[config.mk]
export PLATFORM = asap7
export DESIGN_NAME = pipe_stage_buf
export DESIGN_NICKNAME = d
export VERILOG_FILES = /design/src/rtl/pipe_pkg.sv /design/src/rtl/sat_counter.sv /design/src/rtl/pipe_stage_buf.sv
export SDC_FILE = /design/constraint.sdc
export NUM_CORES = 1
export LEC_CHECK = 0
export BUFFER_PORTS_ARGS = -buffer_cell BUFx4_ASAP7_75t_R
export CORE_MARGIN = 1
export CORE_UTILIZATION = 37
export CORNER = BC
export CTS_BUF_LIST = BUFx2_ASAP7_75t_R BUFx4_ASAP7_75t_R BUFx8_ASAP7_75t_R
export DETAILED_ROUTE_END_ITERATION = 10
export SYNTH_ARGS = -nofsm -noshare
export SYNTH_HDL_FRONTEND = slang
export SYNTH_SLANG_ARGS = --single-unit
export TNS_END_PERCENT = 100
[constraint.sdc]
# times in ps, capacitances in fF
create_clock -name clk -period 220 [get_ports clk]
set_input_delay 44 -clock clk [delete_from_list [all_inputs] [get_ports clk]]
set_output_delay 44 -clock clk [all_outputs]
set_load 5 [all_outputs]
[src/rtl/pipe_pkg.sv]
// Shared definitions for the inter-stage skid buffers: occupancy state
// encoding and the packed entry width helper.
package pipe_pkg;

  localparam int unsigned DEF_DATA_W = 16;
  localparam int unsigned DEF_REG_W  = 4;

  // Occupancy of the 2-entry buffer: nothing held, head only, head + skid.
  typedef enum logic [1:0] {
    ST_EMPTY = 2'd0,
    ST_ONE   = 2'd1,
    ST_FULL  = 2'd2
  } buf_state_t;

  // Packed entry layout is {data, write, wr, mem_reg}.
  function automatic int unsigned entry_w(input int unsigned data_w,
                                          input int unsigned reg_w);
    return data_w + reg_w + 2;
  endfunction

  localparam int unsigned DEF_ENTRY_W = DEF_DATA_W + DEF_REG_W + 2;

endpackage

[src/rtl/sat_counter.sv]
// Saturating up-counter with synchronous active-low clear. Holds at
// all-ones instead of wrapping, so long stalls never read back as short.
module sat_counter #(
  parameter int unsigned WIDTH = 8
) (
  input  logic             i_clk,
  input  logic             i_clr_n,
  input  logic             i_inc,
  output logic [WIDTH-1:0] o_count
);

  logic [WIDTH-1:0] r_count;

  // Count enabled cycles, stop at the maximum value.
  always_ff @(posedge i_clk) begin
    if (!i_clr_n) begin
      r_count <= '0;
    end else if (i_inc && (r_count != '1)) begin
      r_count <= r_count + 1'b1;
    end
  end

  assign o_count = r_count;

endmodule

[src/rtl/pipe_stage_buf.sv]
// Pipeline stage boundary buffer: 2-entry skid buffer carrying data plus
// write-back sideband with valid/ready handshake, branch flush and a
// saturating stall counter.
module pipe_stage_buf
  import pipe_pkg::*;
#(
  parameter int unsigned DATA_W       = 16,
  parameter int unsigned REG_W        = 4,
  parameter logic        FLUSH_MEMREG = 1'b1,
  parameter int unsigned STALL_CNT_W  = 8
) (
  input  logic                   clk,
  input  logic                   rst,
  input  logic                   branch,
  input  logic                   in_valid,
  output logic                   in_ready,
  input  logic [DATA_W-1:0]      in_data,
  input  logic                   in_write,
  input  logic [REG_W-1:0]       in_wr,
  input  logic                   in_mem_reg,
  output logic                   out_valid,
  input  logic                   out_ready,
  output logic [DATA_W-1:0]      out_data,
  output logic                   out_write,
  output logic [REG_W-1:0]       out_wr,
  output logic                   out_mem_reg,
  output logic [STALL_CNT_W-1:0] stall_cnt
);

  localparam int unsigned ENTRY_W = entry_w(DATA_W, REG_W);
  localparam logic [ENTRY_W-1:0] BUBBLE = {{(ENTRY_W-1){1'b0}}, FLUSH_MEMREG};

  buf_state_t         r_state;
  buf_state_t         w_state_nxt;
  logic [ENTRY_W-1:0] r_head;
  logic [ENTRY_W-1:0] r_skid;
  logic [ENTRY_W-1:0] w_head_nxt;
  logic [ENTRY_W-1:0] w_skid_nxt;
  logic [ENTRY_W-1:0] w_in_entry;
  logic [ENTRY_W-1:0] w_out_entry;
  logic               r_in_ready;
  logic               w_out_valid;
  logic               w_accept;
  logic               w_consume;
  logic               w_stall_inc;

  assign w_in_entry  = {in_data, in_write, in_wr, in_mem_reg};
  assign w_out_valid = (r_state != ST_EMPTY);
  assign w_accept    = in_valid && r_in_ready;
  assign w_consume   = w_out_valid && out_ready;

  // Next occupancy and storage contents from the handshake and flush.
  always_comb begin
    w_state_nxt = r_state;
    w_head_nxt  = r_head;
    w_skid_nxt  = r_skid;
    if (branch) begin
      w_state_nxt = ST_EMPTY;
      w_head_nxt  = BUBBLE;
      w_skid_nxt  = BUBBLE;
    end else begin
      unique case (r_state)
        ST_EMPTY: begin
          if (w_accept) begin
            w_state_nxt = ST_ONE;
            w_head_nxt  = w_in_entry;
          end
        end
        ST_ONE: begin
          if (w_accept && !w_consume) begin
            w_state_nxt = ST_FULL;
            w_skid_nxt  = w_in_entry;
          end else if (w_accept && w_consume) begin
            w_head_nxt  = w_in_entry;
          end else if (w_consume) begin
            w_state_nxt = ST_EMPTY;
            w_head_nxt  = BUBBLE;
          end
        end
        ST_FULL: begin
          if (w_consume) begin
            w_state_nxt = ST_ONE;
            w_head_nxt  = r_skid;
            w_skid_nxt  = BUBBLE;
          end
        end
        default: begin
          w_state_nxt = ST_EMPTY;
          w_head_nxt  = BUBBLE;
          w_skid_nxt  = BUBBLE;
        end
      endcase
    end
  end

  // State and storage registers; in_ready is registered from the next state
  // so it never depends combinationally on out_ready.
  always_ff @(posedge clk) begin
    if (!rst) begin
      r_state    <= ST_EMPTY;
      r_head     <= BUBBLE;
      r_skid     <= BUBBLE;
      r_in_ready <= 1'b1;
    end else begin
      r_state    <= w_state_nxt;
      r_head     <= w_head_nxt;
      r_skid     <= w_skid_nxt;
      r_in_ready <= (w_state_nxt != ST_FULL);
    end
  end

  assign w_out_entry = w_out_valid ? r_head : BUBBLE;
  assign {out_data, out_write, out_wr, out_mem_reg} = w_out_entry;
  assign out_valid   = w_out_valid;
  assign in_ready    = r_in_ready;

  assign w_stall_inc = w_out_valid && !out_ready && !branch;

  sat_counter #(
    .WIDTH (STALL_CNT_W)
  ) u_stall_cnt (
    .i_clk   (clk),
    .i_clr_n (rst),
    .i_inc   (w_stall_inc),
    .o_count (stall_cnt)
  );

endmodule

==> flow_metrics.tcl, run 1 <==
set metrics [dict create \
    grtUsagem2_pct 16.5 \
    pin_count 59 \
    period_share_pct 96.4 \
    p_sw_share_pct 27.3 \
    cts_root_buf "BUFx4" \
    routed_wl_microns 1090 \
    syn-cell-area_sq_um 51.1 \
    ctsLongestPathBuffers 2 \
    final_common_cell "BUFx4" \
    synth_top_area_share_pct 31.4 \
    coreArea_sq_um 136 \
    rsz0062_at_grt "false" \
    internal-power_mw 0.553 \
    ys_types 34 \
    gp_congestion 0.518 \
    synth.avg_cell_area_sq_um 0.126 \
    final.setup_skew_ps 3.18 \
    clkSinkCount 55 \
    grt_remaining_overflow 0 \
    synth_area_leaders "DFFHQNx1, AO31x2, OA21x2" \
    drv_slew 0 \
    core.rowCount 43 \
    n_antenna_cell 0 \
    yosys_most_used_dff "DFFHQNx1" \
    die_y_microns 13.8 \
    yosysSeqAreaShare_pct 31.4 \
    clock_latency_ps 45 \
    hpwl_microns 751 \
    finalSetupViolCount 0 \
    outcome "finished clean" \
    tightest_slew_ps 70.4 \
    gr-usage-m3_pct 13.2 \
    fmax_mhz 4710 \
    drive_above_1_share_pct 52.7 \
    vias 3751 \
    grt_max_degree 33 \
    syn_inst 405 \
    grt_first_pass_wirelength_microns 1700 \
    power_density_nw_per_um2 12800 \
    fin_nets 476 \
    start_util_pct 37.6 \
    min_path_type "in2reg" \
    ys_seq_elements 55 \
    grt_busiest_layer "M2" \
    drt_first_pass_iters 3 \
    p_leak_nw 38.5 \
    slowest_delay_ps 46 \
    drt_iter0_markers 76 \
    relSlewSlack_pct 78.0 \
    grt_pass1_vias 3364 \
    yosysTopAreaCell "DFFHQNx1" \
    die_w_microns 13.8 \
    endpoint_kind "output port" \
    port_buffers 58 \
    tritoncts "done" \
    ant_nets 0 \
    finalPower_mw 0.761 \
    start_kind "register" \
    cts_made_buffers 5 \
    nFillCells 709 \
    slowest_stage "DFFHQNx2" \
    critPathArrivalTime_ps 168 \
    setup_tns_ps 0 \
    drt-vias-per-instance 7.00 \
    m2_length_microns 474 \
    switchingPower_mw 0.208 \
    final_cell_mix "BUFx4, INVx1, DFFHQNx1" \
    drc 0 \
    m4WireLength_microns 70 \
    use_m4_pct 1.91 \
    p_comb_share_pct 20.8 \
    track_usage_pct 6.86 \
    worstSetupPathType "reg2out" \
    synthesis.nets 432 \
    clock_power_share_pct 27.9 \
    clk_pin_slew_worst_paths_ps 24 \
    syn_to_final_growth_pct 16.0 \
    htree_num_levels 2 \
    ys_warn_count 1 \
    path_cells "AND2x4 -> INVx5 -> AND2x2 -> BUFx4" \
    cp_max_fo 24 \
    maxCapViolations 0 \
    ir_drop_mv 4.17 \
    m3WireLength_microns 513 \
    cp.required_ps 176 \
    synthArstFlopShare_pct 0 \
    min_period_ps 212 \
    dieArea_sq_um 189 \
    finalHoldViolations 0 \
    power_frac_seq_pct 51.2 \
    post_drt_wl_per_cell_microns 2.03 \
]
## layer usage
metal | vias to the layer above | share of wire, %
M6 | 0 | 0
M1 | 1506 | -
M7 | - | 0
M2 | 2028 | 44
M5 | 0 | 2.6
M4 | 34 | 6.4
M3 | 183 | 47
## sequential cells by signal, summed over array words and instances, names as in the netlist
signal               cells
r_head                  22
r_skid                  22
r_state                  2
in_ready                 1
u_stall_cnt.o_count      8
## critical path: cells and delay by family, from the launching register on
family	cells	cell delay [ps]
buffers and inverters	2	31
and+or+nand+nor	2	38
DFF	1	46
## metrics by stage
| stage | utilization (%) | instances | area, sq um | hold slack (ps) | setup slack (ps) |
|---|---|---|---|---|---|
| floorplan | - | 405 | 51.1 | 46.3 | 41.4 |
| global placement | 42.8 | 526 | 58.2 | 48.3 | 14.6 |
| detailed placement | 42.8 | 526 | 58.2 | 48.1 | 12.6 |
| CTS | 43.5 | 535 | 59.1 | 17.4 | 0.623 |
| global route | 43.6 | 536 | 59.3 | 15.8 | 1.81 |
| finish | 43.6 | 536 | 59.3 | 17.8 | 7.90 |
## final timing paths
| kind | slack [ps] | cells past startpoint | to | from |
|---|---|---|---|---|
| hold reg to reg | 49 | 2 | r_skid[0]$_SDFFE_PP1P_ | r_skid[0]$_SDFFE_PP1P_ |
| setup / recovery | 8 | 4 | out_data[15] | r_state[0]$_SDFF_PN0_ |
| setup reg to reg | 16 | 7 | r_head[13]$_SDFFE_PP0P_ | r_state[1]$_SDFF_PN0_ |
| hold / removal | 18 | 2 | u_stall_cnt.o_count[2]$_SDFFE_PN0P_ | rst |
## synthesized netlist by cell type, types with 5 or more instances
cell type,instances
AND2x2,46
AND3x1,8
AND4x1,23
AO21x1,25
AO22x1,21
AO31x2,22
BUFx2,28
BUFx3,5
DFFHQNx1,55
INVx1,55
NAND2x1,6
OA211x2,24
OA21x2,48
OR3x1,6
## power groups by stage
| stage | registers (mW) | logic, mW | clock network [mW] |
|---|---|---|---|
| final | 0.390 | 0.159 | 0.213 |
| after global routing | 0.390 | 0.165 | 0.225 |
| after CTS | 0.390 | 0.158 | 0.217 |
| after detailed placement | 0.406 | 0.156 | 0 |
| after global placement | 0.406 | 0.156 | 0 |
| after floorplan | 0.405 | 0.121 | 0 |
## cell type report
class	instances	area [sq um]	area share [%]
Timing Repair Buffer	73	7.64	12.9
Clock buffer	7	0.758	1.28
Sequential cell	55	16.1	27.1
Inverter	59	2.73	4.60
Clock inverter	1	0.102	0.172
Tap cell	86	2.51	4.23
Multi-Input combinational cell	255	29.5	49.7
## kinds of logic after synthesis
logic type | Yosys count | share of synthesized area [%]
buffers and inverters | 96 | 11.2
AOI/OAI and AO/OA | 150 | 37.9
DFF | 55 | 31.4
and+or+nand+nor | 103 | 19.3
xor gates and xnor gates | 1 | 0.314
## repair_timing
item / 4_1_cts / 5_1_grt
endpoints found under the hold margin: 0 / 0
gates cloned: 0 / 1
setup buffers: 2 / 0
gates resized for setup: 1 / 2
hold buffers: 0 / 0
endpoints found under the setup margin: 23 / 42
Power figures use the tool's default switching activity.
==> run 2: changes to the inputs <==
--- a/config.mk
+++ b/config.mk
@@ -11,6 +11,7 @@
 export CORNER = BC
 export CTS_BUF_LIST = BUFx2_ASAP7_75t_R BUFx4_ASAP7_75t_R BUFx8_ASAP7_75t_R
 export DETAILED_ROUTE_END_ITERATION = 10
+export SETUP_SLACK_MARGIN = 40.0
 export SYNTH_ARGS = -nofsm -noshare
 export SYNTH_HDL_FRONTEND = slang
 export SYNTH_SLANG_ARGS = --single-unit
==> flow_metrics.tcl, run 2 (synthesis gave the netlist of run 1 again) <==
set metrics [dict create \
    outcome "finished clean" \
    clock_latency_ps 46 \
    start_kind "register" \
    post_drt_wl_per_cell_microns 2.15 \
    slowest_delay_ps 46 \
    ir_drop_mv 4.19 \
    p_comb_share_pct 23.4 \
    drt-vias-per-instance 6.96 \
    use_m4_pct 1.91 \
    grtUsagem2_pct 18.4 \
    cts_made_buffers 5 \
    p_leak_nw 50.6 \
    internal-power_mw 0.569 \
    n_antenna_cell 0 \
    endpoint_kind "output port" \
    grt_busiest_layer "M2" \
    finalSetupViolCount 0 \
    fin_nets 514 \
    syn_to_final_growth_pct 30.3 \
    clkSinkCount 55 \
    power_frac_seq_pct 49.5 \
    relSlewSlack_pct 83.1 \
    clk_pin_slew_worst_paths_ps 24 \
    cp_max_fo 6 \
    drive_above_1_share_pct 57.6 \
    critPathArrivalTime_ps 167 \
    cts_root_buf "BUFx4" \
    slowest_stage "DFFHQNx2" \
    tritoncts "done" \
    maxCapViolations 0 \
    drv_slew 0 \
    grt_pass1_vias 3556 \
    min_path_type "in2reg" \
    tightest_slew_ps 54.0 \
    drt_iter0_markers 86 \
    htree_num_levels 2 \
    final_cell_mix "INVx1, DFFHQNx1, OA21x2" \
    grt_max_degree 24 \
    p_sw_share_pct 27.7 \
    dieArea_sq_um 189 \
    pin_count 59 \
    place_area_sq_um 58.2 \
    drt_first_pass_iters 3 \
    path_delay_family "flip-flops" \
    port_buffers 58 \
    grt_first_pass_wirelength_microns 1870 \
    finalHoldViolations 0 \
    ctsLongestPathBuffers 2 \
    rsz0062_at_grt "true" \
    power_density_nw_per_um2 11800 \
    drc 0 \
    worstSetupPathType "reg2out" \
    cp.buffers_inverters 3 \
    stdcell_area_sq_um 66.6 \
    gp_congestion 0.518 \
    vias 3997 \
    cp.required_ps 176 \
    ant_nets 0 \
    postCtsHoldBufs 0 \
    grt_remaining_overflow 0 \
    die_y_microns 13.8 \
    gr-usage-m3_pct 15.0 \
    track_usage_pct 7.63 \
    start_util_pct 37.6 \
    routed_wl_microns 1230 \
    period_share_pct 95.7 \
    fmax_mhz 4750 \
    clock_power_share_pct 27.1 \
    coreArea_sq_um 136 \
    path_cells "AND2x4 -> INVx5 -> BUFx6f -> AND2x4 -> BUFx6f" \
    hpwl_microns 751 \
    die_w_microns 13.8 \
    final.setup_skew_ps 3.58 \
    core.rowCount 43 \
    switchingPower_mw 0.218 \
    setup_tns_ps 0 \
    min_period_ps 211 \
    finalPower_mw 0.787 \
]
[run 2: worst register-to-register path, stage delays in order, from the launching register on]
cell      delay (ps)
DFFHQNx2          46
BUFx3             16
BUFx6f            16
BUFx6f            14
AOI211x1          22
AND4x1            35
OR2x2             17
AND3x2            19
[run 2: final timing paths]
path | startpoint | to | slack (ps) | depth (start not counted)
worst max register to register | r_state[0]$_SDFF_PN0_ | u_stall_cnt.o_count[4]$_SDFFE_PN0P_ | 31 | 7
worst min-delay path | rst | u_stall_cnt.o_count[2]$_SDFFE_PN0P_ | 18 | 2
worst max-delay path | r_state[0]$_SDFF_PN0_ | out_wr[0] | 9 | 5
worst min register to register | r_skid[0]$_SDFFE_PP1P_ | r_skid[0]$_SDFFE_PP1P_ | 49 | 2
[run 2: per-stage QoR]
step / setup slack [ps] / instances / utilization, % / hold WS (ps)
finish: 9.49 / 574 / 48.9 / 18.0
global route: 4.07 / 574 / 48.9 / 16.3
CTS: 8.88 / 556 / 47.3 / 17.4
detailed placement: 12.6 / 526 / 42.8 / 48.1
global placement: 14.6 / 526 / 42.8 / 48.3
floorplan: 41.4 / 405 / - / 46.3
[run 2: repair_timing]
item | in CTS | in global routing
gates cloned | 12 | 2
resized for setup | 99 | 19
endpoints found under the setup margin | 70 | 78
setup buffers | 10 | 16
pin swaps | 4 | 10
[run 2: power by group through the flow]
stage                     registers, mW  logic [mW]  clock network (mW)
after floorplan                   0.405       0.121                   0
after global placement            0.406       0.156                   0
after detailed placement          0.406       0.156                   0
after CTS                         0.390       0.174               0.217
after global routing              0.390       0.190               0.225
final                             0.390       0.184               0.213
[run 2: final cells by class]
class | instances | area (sq um)
timing repair buffer | 109 | 13.3
tap | 86 | 2.51
sequential | 55 | 16.1
clock inverter | 1 | 0.102
multi-input combinational | 257 | 31.0
inverter | 59 | 2.89
fill | 719 | 69.5
clock buffer | 7 | 0.758
[run 2: layer usage]
layer / vias up / wire length [microns]
M6: 0 / 0
M4: 33 / 89
M3: 211 / 593
M2: 2164 / 518
M7: - / 0
M5: 0 / 30
M1: 1589 / -
==> run 3: changes to the inputs <==
--- a/config.mk
+++ b/config.mk
@@ -11,6 +11,7 @@
 export CORNER = BC
 export CTS_BUF_LIST = BUFx2_ASAP7_75t_R BUFx4_ASAP7_75t_R BUFx8_ASAP7_75t_R
 export DETAILED_ROUTE_END_ITERATION = 10
+export REMOVE_ABC_BUFFERS = 1
 export SETUP_SLACK_MARGIN = 40.0
 export SYNTH_ARGS = -nofsm -noshare
 export SYNTH_HDL_FRONTEND = slang
==> flow_metrics.tcl, run 3 (synthesis gave the netlist of run 1 again) <==
set metrics [dict create \
    outcome "finished clean" \
    clkSinkCount 55 \
    start_kind "register" \
    pin_count 59 \
    hpwl_microns 744 \
    drt-vias-per-instance 7.15 \
    fmax_mhz 4800 \
    cp.buffers_inverters 2 \
    vias 3931 \
    clock_latency_ps 46 \
    grt_pass1_vias 3679 \
    cts_made_buffers 5 \
    routed_wl_microns 1140 \
    rsz0062_at_grt "true" \
    drv_slew 0 \
    instances_no_fill 550 \
    ant_nets 0 \
    drt_first_pass_iters 2 \
    coreArea_sq_um 136 \
    core.rowCount 43 \
    tightest_slew_ps 57.8 \
    place_area_sq_um 58.1 \
    tritoncts "done" \
    grt_max_degree 44 \
    drt_iter0_markers 61 \
    path_delay_family "flip-flops" \
    min_to "u_stall_cnt.o_count[1]$_SDFFE_PN0P_" \
    min_period_ps 208 \
    cp_max_fo 24 \
    final_cell_mix "BUFx4, INVx1, DFFHQNx1" \
    maxCapViolations 0 \
    grt_first_pass_wirelength_microns 1820 \
    final_common_cell "BUFx4" \
    hp-start "rst" \
    timing.rr.end "u_stall_cnt.o_count[4]$_SDFFE_PN0P_" \
    grt_remaining_overflow 0 \
    post_drt_wl_per_cell_microns 2.08 \
    dieArea_sq_um 189 \
    clk_pin_slew_worst_paths_ps 24 \
    gp_congestion 0.520 \
    p_leak_nw 41.2 \
    r2r_cells 6 \
    crit_start "r_state[1]$_SDFF_PN0_" \
    final.setup_skew_ps 3.55 \
    min_path_type "in2reg" \
    finalHoldViolations 0 \
    rrSetupSlack_ps 39 \
    slowest_delay_ps 46 \
    min_path_cells 2 \
    ctsLongestPathBuffers 2 \
    htree_num_levels 2 \
    cts_root_buf "BUFx4" \
    endpoint_kind "output port" \
    cp.required_ps 176 \
    track_usage_pct 7.40 \
    fin_util_pct 45.2 \
    reg2reg_from "r_state[1]$_SDFF_PN0_" \
    worstSetupPathType "reg2out" \
    power_density_nw_per_um2 12500 \
    die_w_microns 13.8 \
    period_share_pct 94.6 \
    slowest_stage "DFFHQNx2" \
    stdcell_area_sq_um 61.5 \
    dp_cells 529 \
    drc 0 \
    drive_above_1_share_pct 55.0 \
    fin_nets 490 \
    die_y_microns 13.8 \
    ir_drop_mv 3.84 \
    syn_to_final_growth_pct 20.4 \
    setup_tns_ps 0 \
    finalSetupViolCount 0 \
    start_util_pct 37.6 \
    critPathArrivalTime_ps 164 \
    n_antenna_cell 0 \
    hold-worst-slack_ps 16.5 \
    path_cells "AND2x4 -> INVx8 -> AND2x2 -> BUFx4" \
    port_buffers 58 \
    relSlewSlack_pct 81.9 \
]
## run 3: cell types whose count changed in the layout (fill, tap and decap cells not counted), moves of 3 or more
cell and change:
AND2x2 +15, BUFx4 +20, AND2x4 -15, BUFx12f -5, BUFx3 -11, BUFx6f -31, INVx2 -3
## run 3: stage by stage
stage	power, mW	setup slack [ps]
2_1_floorplan	0.513	-108
3_3_place_gp	0.560	26.6
3_5_place_dp	0.560	25.0
4_1_cts	0.773	11.3
5_1_grt	0.791	5.37
6_report	0.770	11.9
## run 3: cell type report
cell class | count | area [sq um]
Clock buffer | 6 | 0.685
Timing Repair Buffer | 84 | 8.73
Multi-Input combinational cell | 258 | 30.5
Tap cell | 86 | 2.51
Clock inverter | 2 | 0.190
Fill cell | 709 | 74.5
Sequential cell | 55 | 16.1
Inverter | 59 | 2.78
## run 3: report_power, final
part | leakage, nW | internal, mW | switching, mW | total, mW
clock | 0.680 | 0.0825 | 0.136 | 0.219
combinational | 31.5 | 0.0835 | 0.0785 | 0.162
sequential | 9.03 | 0.387 | 0.00315 | 0.390
## run 3: timing repair
| item | CTS | global route |
|---|---|---|
| pin swaps | 4 | 4 |
| cloned | 2 | 2 |
| hold buffers | 0 | 0 |
| setup buffers | 7 | 2 |
| endpoints found under the setup margin | 75 | 65 |
| resized for setup | 18 | 9 |
## run 3: worst max path at each step
stage                               to  cells after the start  slack [ps]
6_report                   out_data[7]                      4          12
5_1_grt                    out_data[2]                      4           5
4_1_cts                    out_data[3]                      4          11
3_5_place_dp    r_head[0]$_SDFFE_PP1P_                      6          25
3_3_place_gp    r_head[0]$_SDFFE_PP1P_                      6          27
2_1_floorplan  r_head[10]$_SDFFE_PP0P_                      4        -108
## run 3: worst reg2reg max path, delay by kind of cell (launching register included)
kind | cells | stage delay, ps
and+or+nand+nor | 3 | 69
AOI/OAI and AO/OA | 1 | 21
buffers and inverters | 2 | 39
DFF | 1 | 46
## run 3: per-layer routing
layer | up-vias | global-route usage, % | wire, microns
M5 | 0 | 2.81 | 44
M2 | 2130 | 17.0 | 486
M6 | 0 | 0 | 0
M3 | 212 | 14.7 | 536
M4 | 42 | 1.55 | 76
M7 | - | 0 | 0
M1 | 1547 | - | -
